[src/rtl/bs_pkg.sv]
// Shared definitions for the bit-serial modmul_bs datapath stages:
// capture-state encoding, default word width and a counter-width helper.
package bs_pkg;

    // Default word width of the serial datapath.
    localparam int BS_W = 16;

    // Capture state of a serial-to-parallel front end.
    typedef enum logic [0:0] {
        IDLE = 1'b0,
        CAP  = 1'b1
    } cap_state_t;

    // Number of bits needed to hold the values 0..v-1 (minimum 1).
    function automatic int clog2(input int v);
        int r;
        r = 1;
        for (int i = 1; i < 31; i++) begin
            if ((1 << i) < v) begin
                r = i + 1;
            end
        end
        return r;
    endfunction

endpackage

[src/rtl/bs_piso.sv]
// Parallel-load, serial-out right shifter. A load presents bit 0 on o_q in
// the following cycle together with a one-cycle o_sync pulse; the select
// flag that came with the load is held on o_sel until the next load.
// Once all bits have left, o_q stays 0 (zero fill).
module bs_piso #(
    parameter int W = 16
) (
    input  logic         clk,
    input  logic         reset,
    input  logic         i_load,
    input  logic [W-1:0] i_data,
    input  logic         i_sel,
    output logic         o_q,
    output logic         o_sync,
    output logic         o_sel
);

    logic [W-1:0] r_shift;
    logic         r_sync;
    logic         r_sel;

    // Load a new word or shift the current one towards bit 0, filling with zeros.
    always_ff @(posedge clk) begin
        if (reset) begin
            r_shift <= '0;
            r_sync  <= 1'b0;
            r_sel   <= 1'b0;
        end else begin
            r_sync <= i_load;
            if (i_load) begin
                r_shift <= i_data;
                r_sel   <= i_sel;
            end else begin
                r_shift <= {1'b0, r_shift[W-1:1]};
            end
        end
    end

    assign o_q    = r_shift[0];
    assign o_sync = r_sync;
    assign o_sel  = r_sel;

endmodule

[src/rtl/bs_cond_select.sv]
// Bit-serial conditional-subtract select stage. Captures one word of the
// original operand x and of the adder result s = x + (2^W - p), LSB first,
// and re-serializes r = (x >= p) ? s : x. The adder carry sampled on the
// word's MSB is exactly the (x >= p) decision.
// Optional feature: define BS_COND_SELECT_ABORT_CNT_EN to add the abort_cnt
// output, a saturating count of partial words discarded by a restart isync.
module bs_cond_select
    import bs_pkg::*;
#(
    parameter int W = BS_W
) (
    input  logic       clk,
    input  logic       reset,
    input  logic       x_in,
    input  logic       s_in,
    input  logic       isync,
    input  logic       icarry,
    output logic       q,
    output logic       osync,
    output logic       osel
`ifdef BS_COND_SELECT_ABORT_CNT_EN
    ,
    output logic [7:0] abort_cnt
`endif
);

    localparam int CW = clog2(W);
    localparam logic [CW-1:0] LAST_IDX = CW'(W - 1);

    cap_state_t    r_state;
    cap_state_t    w_state_next;
    logic [CW-1:0] r_cnt;
    logic [CW-1:0] w_cnt_next;
    logic [W-1:0]  r_xbuf;
    logic [W-1:0]  r_sbuf;

    logic          w_shift_en;
    logic          w_load;
    logic          w_abort;
    logic [W-1:0]  w_load_word;

    // Capture state and bit counter.
    always_ff @(posedge clk) begin
        if (reset) begin
            r_state <= IDLE;
            r_cnt   <= '0;
        end else begin
            r_state <= w_state_next;
            r_cnt   <= w_cnt_next;
        end
    end

    // Next state: the isync cycle already carries bit 0, so the counter
    // leaves it holding 1 and r_cnt equals the index of the bit on the inputs.
    // On the MSB cycle a coinciding isync is ignored.
    always_comb begin
        w_state_next = r_state;
        w_cnt_next   = r_cnt;
        w_shift_en   = 1'b0;
        w_load       = 1'b0;
        w_abort      = 1'b0;
        case (r_state)
            IDLE: begin
                if (isync) begin
                    w_state_next = CAP;
                    w_cnt_next   = CW'(1);
                    w_shift_en   = 1'b1;
                end
            end
            CAP: begin
                if (r_cnt == LAST_IDX) begin
                    w_load       = 1'b1;
                    w_state_next = IDLE;
                    w_cnt_next   = '0;
                end else if (isync) begin
                    w_abort    = 1'b1;
                    w_shift_en = 1'b1;
                    w_cnt_next = CW'(1);
                end else begin
                    w_shift_en = 1'b1;
                    w_cnt_next = r_cnt + CW'(1);
                end
            end
            default: begin
                w_state_next = IDLE;
                w_cnt_next   = '0;
            end
        endcase
    end

    // Capture buffers insert at the MSB end; after W-1 shifts bit 0 sits at
    // index 1, so the MSB taken straight from the inputs completes the word.
    // Contents outside a capture do not matter, hence no reset.
    always_ff @(posedge clk) begin
        if (w_shift_en) begin
            r_xbuf <= {x_in, r_xbuf[W-1:1]};
            r_sbuf <= {s_in, r_sbuf[W-1:1]};
        end
    end

    assign w_load_word = icarry ? {s_in, r_sbuf[W-1:1]} : {x_in, r_xbuf[W-1:1]};

    bs_piso #(
        .W (W)
    ) u_piso (
        .clk    (clk),
        .reset  (reset),
        .i_load (w_load),
        .i_data (w_load_word),
        .i_sel  (icarry),
        .o_q    (q),
        .o_sync (osync),
        .o_sel  (osel)
    );

`ifdef BS_COND_SELECT_ABORT_CNT_EN
    logic [7:0] r_abort_cnt;

    // Count discarded partial words, saturating at 255.
    always_ff @(posedge clk) begin
        if (reset) begin
            r_abort_cnt <= '0;
        end else if (w_abort && (r_abort_cnt != 8'hFF)) begin
            r_abort_cnt <= r_abort_cnt + 8'd1;
        end
    end

    assign abort_cnt = r_abort_cnt;
`endif

endmodule

[config.mk]
export PLATFORM = ihp-sg13g2
export DESIGN_NAME = bs_cond_select
export DESIGN_NICKNAME = d
export VERILOG_FILES = /design/src/rtl/bs_pkg.sv /design/src/rtl/bs_piso.sv /design/src/rtl/bs_cond_select.sv
export SDC_FILE = /design/constraint.sdc
export NUM_CORES = 1
export LEC_CHECK = 0
export BUFFER_PORTS_ARGS = -buffer_cell sg13g2_buf_2
export CAP_MARGIN = 20
export CORE_MARGIN = 25
export CORE_UTILIZATION = 40
export DETAILED_ROUTE_END_ITERATION = 8
export SETUP_SLACK_MARGIN = 0.05
export SYNTH_ARGS = -nofsm -noshare
export SYNTH_HDL_FRONTEND = slang
export SYNTH_SLANG_ARGS = --single-unit
[constraint.sdc]
create_clock -name clk -period 0.85 [get_ports clk]
set_input_delay 0.0425 -clock clk [delete_from_list [all_inputs] [get_ports clk]]
set_output_delay 0.0425 -clock clk [all_outputs]
set_load 0.01 [all_outputs]
# --- Word-level counts from Yosys, hierarchy flattened ---
# Index checks and enable logic that the tools add are counted.
# Widths: inputs -> output; s select.
word_totals:
  register_bits: 55
  in_bits: 6
  word_cells: 25
classes:
  reduce_logical: 1
  eq_ne: 2
  add_sub_neg: 1
  mux: 11
  bitwise: 2
op_table:
  columns: ["op", "count"]
  rows:
  - ["$mux 16", 1]
  - ["$mux 15", 1]
  - ["$mux 4", 3]
  - ["$pmux 4 s2", 1]
  - ["$add 4x1->4 const B", 1]
  - ["$eq 4x4->1 const B", 1]
  - ["$mux 1", 4]
  - ["$ne 2x2->1 const B", 1]
  - ["$not 1->1", 2]
  - ["$pmux 1 s2", 1]
  - ["$reduce_or 2->1", 1]

# --- Depth between registers and ports, before layout ---
# Gate-level depths: netlist (run 1).
depth:
  depth_word: 5
  ltp_mapped: 5
  mapped_depth_nobuf: 3

# --- Hierarchy ---
# Synthesis (run 1) repeated with hierarchy kept, for this count alone.
hier_totals:
  hier_cells: 178
  hier_area_um2: 4291.1
by_module_without_submodules:
  columns: ["mod", "n_inst", "cells_each", "area_each_um2"]
  rows:
  - ["bs_cond_select", 1, 104, 2819.6]
  - ["bs_piso", 1, 74, 1471.5]

# --- Worst setup path after synthesis (run 1) ---
# No wires, ideal clock.
synth_path:
  kind: "register to register"
  startpoint: "register r_state"
  endpoint: "register r_sbuf[12]"
  stages_incl_launch_ff: 5
  setup_time_ps: 118
  n_path_buf: 1
  required_time_ps: 732
  synth_period_minus_slack_ps: 906
  arrival_ps: 788
  path_slack_ps: -56
  cell_sequence: "dfrbpq_1 > and4_2 > a21oi_2 > buf_8 > mux2_1"
synth_via:
  elab_chain_len: 2
synth_rtl:
  columns: ["element", "line", "rtl"]
  rows:
  - ["start, declared", "bs_cond_select.sv:30", "cap_state_t r_state;"]
  - ["start signal, assigned", "bs_cond_select.sv:48", "r_state <= w_state_next;"]
  - ["$not 1->1", null, null]
  - ["$pmux 1 s2 (*)", "bs_cond_select.sv:62", "case (r_state)"]
  - ["end signal, assigned", "bs_cond_select.sv:97", "r_sbuf <= {s_in, r_sbuf[W-1:1]};"]
  - ["end, declared", "bs_cond_select.sv:35", "logic [W-1:0] r_sbuf;"]
# Mark *: on every way between the ends. The rest lies on a longest branch, timed or not.
# A chain may end at the register's enable or synchronous reset.

# --- Final worst setup path (run 1) ---
layout_path:
  startpoint: "register r_cnt[1]"
  endpoint: "register r_xbuf[12]"
layout_via:
  elab_chain_len: 3
layout_rtl:
  columns: ["element", "line", "rtl"]
  rows:
  - ["start, declared", "bs_cond_select.sv:32", "logic [CW-1:0] r_cnt;"]
  - ["start signal, assigned", "bs_cond_select.sv:49", "r_cnt <= w_cnt_next;"]
  - ["$eq 4x4->1", "bs_cond_select.sv:71", "if (r_cnt == LAST_IDX) begin"]
  - ["$mux 1", "bs_cond_select.sv:71", null]
  - ["$pmux 1 s2", "bs_cond_select.sv:62", null]
  - ["end signal, assigned", "bs_cond_select.sv:96", "r_xbuf <= {x_in, r_xbuf[W-1:1]};"]
  - ["end, declared", "bs_cond_select.sv:34", "logic [W-1:0] r_xbuf;"]
# Every way passes these cells.

==> metrics.md, run 1 <==
| Metric | Value |
|---|---|
| Clock transition time at the flip-flop clock pins of the worst setup and hold paths | 0.05 ns |
| TritonCTS Buffers | 9 |
| Number of clock sinks seen by CTS | 53 |
| Maxcap violations | 0 |
| Routed WL | 6088 um |
| Number of buffers inserted by port buffering | 8 |
| Min-Delay Path Class | in -> reg |
| Core Footprint | 0.01053 mm2 |
| Num tapcells | 0 |
| Sort of element at the start of the critical path | register |
| Final clock period utilization by the worst path | 112.5% |
| Average routed wire per standard cell | 21.07 um |
| Pins over their fanout limit | 0 |
| Number of setup violations in the final report | 48 |
| Multiplexer fraction of the synthesized cell area | 19.01% |
| Post-DR vias/cell | 5.377 |
| Maximum clock frequency | 1046 MHz |
| Kind of end point of the critical path | register |
| Cell leakage power | 340.3 nW |
| Count of vias placed by the detailed router | 1,554 |
| Sum Neg Setup Slack | -3.623 ns |
| Kind of critical path | reg -> reg |
| Power density cells | 1068 mW/mm2 |
| Maximum ir drop on the vdd rail | 7.935 mV |
| Final Worst Setup Slack | -0.1060 ns |
| Post-layout nets | 290 |
| Transition time at the pin with the least slew margin | 0.2147 ns |
| Post-detailed-placement half-perimeter wirelength | 4159 um |
| Cell area after synthesis | 0.004304 mm2 |
| Number of global-route vias before repair | 1,693 |
| Sequential share of the synthesized area | 60.33% |
| WP data required | 0.97 ns |
| P&R area growth vs syn | 31.62% |
| Final GP Congestion | 0.4787 |
| Ratio of cells with drive above 1 in the final layout | 29.76% |
| Final worst clock skew | 0.006263 ns |
| All-layer global routing usage | 3.752% |
| Total count of max-transition violations in the final report | 0 |
| Cell count after synthesis | 186 |
| Maximum number of buffers from clock root to sink | 2 |
| Number of design-rule violations left by the first detailed-router iteration | 126 |
| Fin crit period | 0.9560 ns |
| Latest clock arrival within the worst-skew pair | 0.24 ns |
| Initial antenna violation count | 0 |
| DRT antenna net count | 0 |
| Complex-gate fraction of the synthesized area | 4.469% |
| Xor-xnor portion of the synthesized cell area | 1.012% |
| DIE AREA | 0.02363 mm2 |
| H-tree depth | 3 |
| Total power consumption of the routed design | 6.050 mW |
| Endpoints failing hold | 0 |
| I/O Pins | 9 |
| Width of the die | 153.7 um |
| Residual overflow from global routing | 0 |
| Critical Path Fanout Max | 8 |
| Pin count of the biggest net entering global routing | 9 |
| Synth Register Bits | 53 |
| Starting utilization of the core area | 40.86% |
| Yosys warning total | 1 |
| CP arrival | 1.07 ns |
| Largest family of logic cells by synthesized area | multiplexers |
| Library cell used as clock root buffer | sg13g2_buf_4 |
| Count of filler cells inserted in the layout | 567 |
| DRT Pass-1 Iters | 4 |
| TritonCTS clock tree | done |
| Violated checks | setup timing |
| Worst slew slack as a fraction of its limit | 91.44% |
| First-pass GRT wire length | 9993 um |
| DRC violation count after routing | 0 |
| Setup repair after global routing missed its margin | yes |
| Simple-gate share of the synthesized area | 10.03% |
| Outcome | finished, violations left |
| Worst hold margin | 0.1041 ns |
| Syn Area/Cell | 23.14 um2 |
| Count of different cell masters after synthesis | 24 |
| Die Y-Extent | 153.7 um |
| Antenna Cells | 0 |
| Floorplan row count | 27 |
[timing repair]
item                       in CTS  in global routing
setup endpoints to repair      51                 53
hold endpoints to repair        6                  1
pin swaps                       9                  9
resized for setup              21                 28
setup buffers                   8                  2
hold buffers                    3                  1
[synth_stat cells]
library cell	count	area (um2)
sg13g2_dfrbpq_1	53	2596
sg13g2_mux2_1	44	798.3
sg13g2_nor3_1	34	308.4
sg13g2_a21oi_1	17	154.2
sg13g2_buf_1	6	43.55
sg13g2_buf_8	5	117.9
sg13g2_buf_2	3	27.22
sg13g2_inv_1	2	10.89
sg13g2_nand2_1	2	14.52
sg13g2_nand2b_1	2	18.14
sg13g2_nand3_1	2	18.14
sg13g2_nor2_1	2	14.52
sg13g2_nor2b_1	2	18.14
sg13g2_xor2_1	2	29.03
sg13g2_a21oi_2	1	14.52
sg13g2_a221oi_1	1	14.52
sg13g2_and4_2	1	16.33
sg13g2_buf_4	1	14.52
sg13g2_mux2_2	1	19.96
sg13g2_nand3b_1	1	12.70
sg13g2_nand4_1	1	10.89
sg13g2_o21ai_1	1	9.072
sg13g2_tiehi	1	7.258
sg13g2_xnor2_1	1	14.52
[per-layer routing]
layer   global-route usage [%]  wire length, um
Metal2                   9.416             3405
Metal3                   5.975             2585
Metal4                       0               97
Metal5                       0                0
[per-stage QoR]
stage / cells / area [um2] / util (%) / setup slack (ns)
floorplan: 238 / 4766 / - / -0.02562
global placement: 259 / 4942 / 46.93 / -0.09335
detailed placement: 259 / 4942 / 46.93 / -0.1188
CTS: 286 / 5392 / 51.20 / -0.1042
global route: 289 / 5665 / 53.78 / -0.1553
finish: 289 / 5665 / 53.78 / -0.1060
[where the power goes]
part | switching [mW] | total [mW] | internal [mW]
logic | 0.241 | 0.730 | 0.489
registers | 0.244 | 4.31 | 4.07
clock network | 0.551 | 1.00 | 0.454
total | 1.04 | 6.05 | 5.01
[cells in the final DEF (no fill, tap or decap)]
cell type and instances:
sg13g2_tiehi 53, sg13g2_dfrbpq_1 49, sg13g2_mux2_1 44, sg13g2_nor3_2 22
sg13g2_buf_1 18, sg13g2_buf_2 16, sg13g2_a21oi_2 14, sg13g2_buf_4 13
sg13g2_nor3_1 12, sg13g2_buf_8 7, sg13g2_inv_1 5, sg13g2_buf_16 5
sg13g2_a21oi_1 4, sg13g2_dlygate4sd3_1 4, sg13g2_dfrbpq_2 4, sg13g2_nand3_1 2
sg13g2_xor2_1 2, sg13g2_nand2b_1 2, sg13g2_and4_2 1, sg13g2_nor2_1 1
sg13g2_nand4_1 1, sg13g2_nand2_1 1, sg13g2_nor2b_2 1, sg13g2_xnor2_1 1
sg13g2_nand2_2 1, sg13g2_nor2b_1 1, sg13g2_nor2_2 1, sg13g2_o21ai_1 1
sg13g2_a221oi_1 1, sg13g2_nand3b_1 1, sg13g2_mux2_2 1
[registers in the layout (all words and copies together) (netlist names)]
register        flops
r_state             1
u_piso.r_shift     16
r_xbuf             15
u_piso.o_sel        1
u_piso.o_sync       1
r_sbuf             15
r_cnt               4
[layout make-up]
type,count,area (um2),share of cell area (%)
multi-input cells,115,1727,30.49
repair buffers,50,762.0,13.45
tie cells,53,384.7,6.791
clock buffers,13,159.7,2.819
clock inverters,3,16.33,0.2883
flip-flops and latches,53,2604,45.96
inverters,2,10.89,0.1922
[critical path, stage by stage (launching register included)]
cell	delay (ns)
sg13g2_dfrbpq_2	0.20
sg13g2_and4_2	0.20
sg13g2_a21oi_2	0.10
sg13g2_buf_8	0.12
sg13g2_buf_16	0.08
sg13g2_mux2_1	0.13
[kinds of logic after synthesis]
group                  count (synthesis)
AO/OA/AOI/OAI                         20
XOR/XNOR                               3
buffers and inverters                 17
flip-flops                            53
multiplexers                          45
other                                  1
AND/OR/NAND/NOR                       47
[final timing paths]
check / startpoint / end / slack [ns] / depth (start not counted)
worst max-delay path: r_cnt[1] / r_xbuf[12] / -0.11 / 5
worst min-delay path: isync / r_cnt[0] / 0.10 / 4
worst max register to register: r_cnt[1] / r_xbuf[12] / -0.11 / 5
worst min register to register: u_piso.r_shift[4] / u_piso.r_shift[3] / 0.27 / 2
(Power assumes the default switching activity.)
==> run 2: changes to the inputs <==
--- a/config.mk
+++ b/config.mk
@@ -5,6 +5,7 @@
 export SDC_FILE = /design/constraint.sdc
 export NUM_CORES = 1
 export LEC_CHECK = 0
+export ABC_AREA = 1
 export BUFFER_PORTS_ARGS = -buffer_cell sg13g2_buf_2
 export CAP_MARGIN = 20
 export CORE_MARGIN = 25
==> run 2 against run 1 <==
The run still ends with setup timing unresolved. Maximum frequency increased by 0.56%. Global-route usage increased by 0.52 points. Design area increased by 8.4%. Utilization decreased by 0.32 points. Register-to-register slack about the same. Critical path depth increased by 2. Total power decreased by 9.4%. Die area increased by 7.2%. Largest cell class unchanged. Highest routed layer unchanged.
==> metrics.md, run 2 <==
| Metric | Value |
|---|---|
| Outcome | finished, violations left |
| Violated checks | setup timing |
| P&R area growth vs syn | 28.73% |
| Largest reg by FF count | u_piso.r_shift |
| Fin crit period | 0.9507 ns |
| Kind of critical path | reg -> reg |
| Synth top area cells | sg13g2_dfrbpq_1 (54%), sg13g2_nand2_1 (15%), sg13g2_nor2_1 (10%) |
| Initial antenna violation count | 0 |
| Power density cells | 893.1 mW/mm2 |
| Num tapcells | 0 |
| Critical Path Fanout Max | 7 |
| DRC violation count after routing | 0 |
| Post-layout nets | 445 |
| Largest family of logic cells by synthesized area | simple AND/OR/NAND/NOR gates |
| DRT antenna net count | 0 |
| Width of the die | 159.2 um |
| Residual overflow from global routing | 0 |
| Setup repair after global routing missed its margin | yes |
| List of most frequent post-synthesis cells | sg13g2_nand2_1 (96), sg13g2_nor2_1 (66), sg13g2_dfrbpq_1 (53) |
| Maximum ir drop on the vdd rail | 6.848 mV |
| DIE AREA | 0.02534 mm2 |
| Post-DR vias/cell | 4.707 |
| Regs by FF count | u_piso.r_shift (16), r_sbuf (15), r_xbuf (15) |
| Floorplan row count | 28 |
| Final clock period utilization by the worst path | 111.8% |
| Yosys warning total | 1 |
| Antenna Cells | 0 |
| Pins over their fanout limit | 0 |
| Latest clock arrival within the worst-skew pair | 0.24 ns |
| TritonCTS clock tree | done |
| Worst slew slack as a fraction of its limit | 92.87% |
| Post-synth top area cell | sg13g2_dfrbpq_1 |
| Maximum clock frequency | 1052 MHz |
| Most used cells in the layout excluding fill and tap cells | sg13g2_nand2_2 (53), sg13g2_tiehi (53), sg13g2_nor2_1 (50), sg13g2_dfrbpq_1 (50), sg13g2_nand3_1 (47) |
| Kind of end point of the critical path | register |
| Routed WL | 7622 um |
| Endpoints failing hold | 0 |
| Syn Area/Cell | 14.36 um2 |
| Transition time at the pin with the least slew margin | 0.1789 ns |
| Number of buffers inserted by port buffering | 8 |
| Final worst clock skew | 0.01070 ns |
| Ratio of cells with drive above 1 in the final layout | 27.54% |
| Total count of max-transition violations in the final report | 0 |
| Pin count of the biggest net entering global routing | 9 |
| Simple-gate share of the synthesized area | 35.27% |
| H-tree depth | 3 |
| Final Worst Setup Slack | -0.1007 ns |
| Count of vias placed by the detailed router | 2,085 |
| Synth Register Bits | 53 |
| Number of instances in the placed design | 418 |
| Post-detailed-placement half-perimeter wirelength | 5377 um |
| Pre-CTS setup slack | -0.1405 ns |
| Most frequently used flop master after synthesis | sg13g2_dfrbpq_1 |
| Library cell used as clock root buffer | sg13g2_buf_4 |
| All-layer global routing usage | 4.276% |
| Average routed wire per standard cell | 17.21 um |
| Sequential cell area in the final layout | 0.002602 mm2 |
| Metal3 routed WL | 3086 um |
| DRT Pass-1 Iters | 4 |
| I/O Pins | 9 |
| Metal2 layer wirelength in the final routing | 4408 um |
| Multiplexer fraction of the synthesized cell area | 0% |
| Starting utilization of the core area | 41.53% |
| WP data required | 0.97 ns |
| Number of global-route vias before repair | 2,126 |
| Sum of Metal4 wire segment lengths after detailed routing | 127 um |
| Count of different cell masters after synthesis | 19 |
| Die Y-Extent | 159.2 um |
| First-pass GRT wire length | 12,650 um |
| Cell count after synthesis | 332 |
| Maximum number of buffers from clock root to sink | 2 |
| Number of clock sinks seen by CTS | 53 |
| Final Instance Count excl. Fillers | 443 |
| Share of the synthesized area in the top cell type | 54.45% |
| Area of combinational cells with multiple inputs | 0.001996 mm2 |
| Number of design-rule violations left by the first detailed-router iteration | 124 |
| Xor-xnor portion of the synthesized cell area | 0% |
| Maxcap violations | 0 |
| Core Footprint | 0.01148 mm2 |
| Flip-flop count of the largest register after layout | 16 |
| CP arrival | 1.07 ns |
| Final GP Congestion | 0.4490 |
| Sequential share of the synthesized area | 54.45% |
| Number of setup violations in the final report | 51 |
| Sort of element at the start of the critical path | register |
| Min-Delay Path Class | in -> reg |
| TritonCTS Buffers | 9 |
| Clock transition time at the flip-flop clock pins of the worst setup and hold paths | 0.06 ns |
| Cell area after synthesis | 0.004768 mm2 |
| Leading cell type by number of instances after synthesis | sg13g2_nand2_1 |
| Cell leakage power | 364.6 nW |
| Complex-gate fraction of the synthesized area | 1.142% |
| Count of filler cells inserted in the layout | 668 |
==> run 2: changes by cell type after synthesis, sizes merged, moves of 2 or more <==
cell | before | now
nand2 | 2 | 97
nor2 | 2 | 66
mux2 | 45 | 0
nand3 | 2 | 47
inv | 2 | 37
nor3 | 34 | 3
a21oi | 18 | 3
buf | 15 | 19
nand2b | 2 | 0
o21ai | 1 | 3
xor2 | 2 | 0
==> run 2: metrics by stage <==
step / TNS, ns / instance area, um2 / utilization [%] / hold WS [ns] / power (mW)
6_report: -3.194 / 6138 / 53.46 / 0.02884 / 5.482
5_1_grt: -6.935 / 6138 / 53.46 / 0.005646 / 5.752
4_1_cts: -3.049 / 5944 / 51.77 / 0.009242 / 5.472
3_5_place_dp: -5.173 / 5481 / 47.74 / 0.2081 / 4.406
3_3_place_gp: -3.540 / 5474 / 47.68 / 0.2097 / 4.393
2_1_floorplan: -1.435 / 5206 / - / 0.09835 / 4.245
==> run 2: area by class of cell <==
class / count / area share, %
repair buffers: 63 / 12.59
tie cells: 53 / 6.267
inverters: 37 / 3.488
multi-input cells: 222 / 32.52
flip-flops and latches: 53 / 42.39
clock inverters: 3 / 0.2660
clock buffers: 12 / 2.483
==> run 2: what timing repair did <==
action / in CTS / in global routing
resized for setup: 44 / 39
hold buffers: 3 / 0
pin swaps: 8 / 2
endpoints found under the setup margin: 51 / 51
setup buffers: 7 / 1
hold endpoints to repair: 5 / 0
==> run 2: layer usage <==
metal | vias up | part of all wire (%) | global-route usage (%)
Metal1 | 1224 | - | -
Metal2 | 831 | 58 | 11.09
Metal3 | 30 | 40 | 6.523
Metal4 | 0 | 1.7 | 0
Metal5 | - | 0 | 0
==> run 2: final timing paths <==
check                                        start           endpoint  slack [ns]  cells past startpoint
worst max-delay path                       r_state          r_sbuf[6]       -0.10                      7
worst min-delay path                         isync           r_cnt[3]        0.03                      4
worst min register to register  u_piso.r_shift[10]  u_piso.r_shift[9]        0.29                      2
worst max register to register             r_state          r_sbuf[6]       -0.10                      7
==> run 2: cells by family (layout without fill, tap and decap cells) <==
family | Yosys count | after routing
AOI/OAI and AO/OA | 6 | 6
buffers and inverters | 56 | 115
DFF | 53 | 53
other | 1 | 53
and+or+nand+nor | 216 | 216
==> run 2: report_power, final <==
group	total, mW	internal [mW]	switching [mW]
Combinational	0.579	0.261	0.317
Clock	1.00	0.441	0.560
Sequential	3.90	3.74	0.163
Total	5.48	4.44	1.04
==> run 2: worst max-delay path: stages (launching register included) <==
cell and delay, ns:
sg13g2_dfrbpq_2 0.20, sg13g2_nor2b_2 0.08, sg13g2_nand3_1 0.04, sg13g2_buf_4 0.11
sg13g2_nand2_2 0.17, sg13g2_buf_2 0.14, sg13g2_nand2_2 0.03, sg13g2_nand2_1 0.05
==> run 3: changes to the inputs <==
--- a/config.mk
+++ b/config.mk
@@ -15,3 +15,4 @@
 export SYNTH_ARGS = -nofsm -noshare
 export SYNTH_HDL_FRONTEND = slang
 export SYNTH_SLANG_ARGS = --single-unit
+export TNS_END_PERCENT = 1
==> run 3 against run 2 <==
The flow still finishes with violations (setup timing). Sequential power hardly changed. Utilization down 1.5 points. Sequential cell count did not move. Non-clock buffer count did not move. Combinational power fell by 3%. Count of clock-buffer cells in the layout decreased by 3. Hold slack improved by 0.015 ns. Total power fell by 1.4%. Critical path type unchanged.
==> metrics.md, run 3 (synthesized netlist as in run 2, its figures left out) <==
| Metric | Value |
|---|---|
| P&R area growth vs syn | 25.11% |
| Library cell used as clock root buffer | sg13g2_buf_4 |
| Largest stage delay on the critical path | 0.19 ns |
| Worst slew slack as a fraction of its limit | 92.69% |
| Kind of critical path | reg -> reg |
| DRT Pass-1 Iters | 4 |
| H-tree depth | 3 |
| Cell leakage power | 367.5 nW |
| Clock transition time at the flip-flop clock pins of the worst setup and hold paths | 0.05 ns |
| Initial antenna violation count | 0 |
| Number of global-route vias before repair | 2,237 |
| Count of vias placed by the detailed router | 2,130 |
| Fin crit period | 0.9885 ns |
| Core Footprint | 0.01148 mm2 |
| Sum Neg Setup Slack | -4.299 ns |
| Residual overflow from global routing | 0 |
| Power density cells | 905.7 mW/mm2 |
| Die Y-Extent | 159.2 um |
| Regs by FF count | u_piso.r_shift (16), r_sbuf (15), r_xbuf (15) |
| Metal3 routed WL | 3165 um |
| Average routed wire per standard cell | 17.20 um |
| TritonCTS Buffers | 9 |
| Final clock period utilization by the worst path | 116.3% |
| Outcome | finished, violations left |
| Metal2 layer wirelength in the final routing | 4351 um |
| TritonCTS clock tree | done |
| Total count of max-transition violations in the final report | 0 |
| Most common cell after layout, fill and taps aside | sg13g2_nor2_1 |
| Final Worst Setup Slack | -0.1385 ns |
| First-pass GRT wire length | 12,720 um |
| Maximum ir drop on the vdd rail | 11.35 mV |
| Width of the die | 159.2 um |
| Flip-flop count of the largest register after layout | 16 |
| Critical path cell sequence | buf_1 > inv_1 > nand2_1 > buf_2 > buf_1 > nand3_1 > nand2_2 |
| Final GP Congestion | 0.4547 |
| Ratio of cells with drive above 1 in the final layout | 20.00% |
| WP data required | 0.96 ns |
| Endpoints failing hold | 0 |
| Sort of element at the start of the critical path | register |
| Violated checks | setup timing |
| DRC violation count after routing | 0 |
| DIE AREA | 0.02534 mm2 |
| Num tapcells | 0 |
| Maximum number of buffers from clock root to sink | 2 |
| Pin count of the biggest net entering global routing | 9 |
| Number of setup violations in the final report | 49 |
| Most used cells in the layout excluding fill and tap cells | sg13g2_nor2_1 (65), sg13g2_nand2_1 (55), sg13g2_tiehi (53) |
| Post-detailed-placement half-perimeter wirelength | 5513 um |
| I/O Pins | 9 |
| Standard cell with the maximum stage delay on the critical path | sg13g2_dfrbpq_1 |
| CP arrival | 1.10 ns |
| Antenna Cells | 0 |
| Worst hold margin | 0.04399 ns |
| Final instance area | 0.005966 mm2 |
| Number of buffers inserted by port buffering | 8 |
| Number of clock sinks seen by CTS | 53 |
| Starting utilization of the core area | 41.53% |
| Floorplan row count | 28 |
| Final worst clock skew | 0.007158 ns |
| Transition time at the pin with the least slew margin | 0.1832 ns |
| Maximum clock frequency | 1012 MHz |
| Critical Path Most Common Cell | sg13g2_buf_1 |
| Sum of Metal4 wire segment lengths after detailed routing | 49 um |
| Post-layout nets | 445 |
| All-layer global routing usage | 4.272% |
| Routed WL | 7566 um |
| Post-placement cell area | 0.005461 mm2 |
| Largest reg by FF count | u_piso.r_shift |
| Kind of end point of the critical path | register |
| Post-DR vias/cell | 4.841 |
| Maxcap violations | 0 |
| Pins over their fanout limit | 0 |
| Min-Delay Path Class | in -> reg |
| Latest clock arrival within the worst-skew pair | 0.23 ns |
| Critical Path Fanout Max | 8 |
| DRT antenna net count | 0 |
| Pre-CTS setup slack | -0.1188 ns |
| Number of design-rule violations left by the first detailed-router iteration | 108 |
| Setup repair after global routing missed its margin | yes |
[run 3: cell types whose count changed in the layout (fill, tap and decap cells not counted), sizes merged]
cell	before	now
buf	72	69
[run 3: final timing paths]
kind	end	depth (start not counted)	slack, ns	start
worst max-delay path	r_sbuf[9]	7	-0.14	r_state
worst min-delay path	r_cnt[0]	4	0.04	isync
worst max register to register	r_sbuf[9]	7	-0.14	r_state
worst min register to register	u_piso.r_shift[7]	2	0.30	u_piso.r_shift[8]
[run 3: layout make-up]
class | count | area (um2)
flip-flops and latches | 53 | 2598
tie cells | 53 | 384.7
inverters | 37 | 214.1
fillers | 694 | 5516
repair buffers | 63 | 727.6
clock buffers | 9 | 130.6
multi-input cells | 222 | 1894
clock inverters | 3 | 16.33
[run 3: worst max-delay path: cells and delay by family, from the launching register on]
kind,cells,cell delay (ns)
flops,1,0.19
simple gates,3,0.29
buf+inv,4,0.39
[run 3: power breakdown]
group	internal (mW)	total [mW]	switching, mW
sequential	3.74	3.90	0.166
combinational	0.257	0.563	0.305
clock	0.402	0.936	0.534
total	4.40	5.40	1.01
[run 3: per-layer routing]
layer	GRT usage [%]	vias up	part of all wire [%]
Metal2	10.95	901	58
Metal5	0	-	0
Metal1	-	1214	-
Metal3	6.618	15	42
Metal4	0	0	0.65
[run 3: repair_timing]
action,CTS,global route
setup endpoints to repair,49,50
hold endpoints to repair,5,0
gates resized for setup,5,51
hold buffers,3,0
pin swaps,0,6
setup buffers,6,3
[run 3: per-stage QoR]
step | total power, mW | util [%] | cells
final | 5.403 | 51.96 | 440
after global routing | 5.642 | 51.96 | 440
after CTS | 5.331 | 49.86 | 438
after floorplan | 4.243 | - | 384
after global placement | 4.375 | 47.57 | 417
after detailed placement | 4.395 | 47.57 | 417
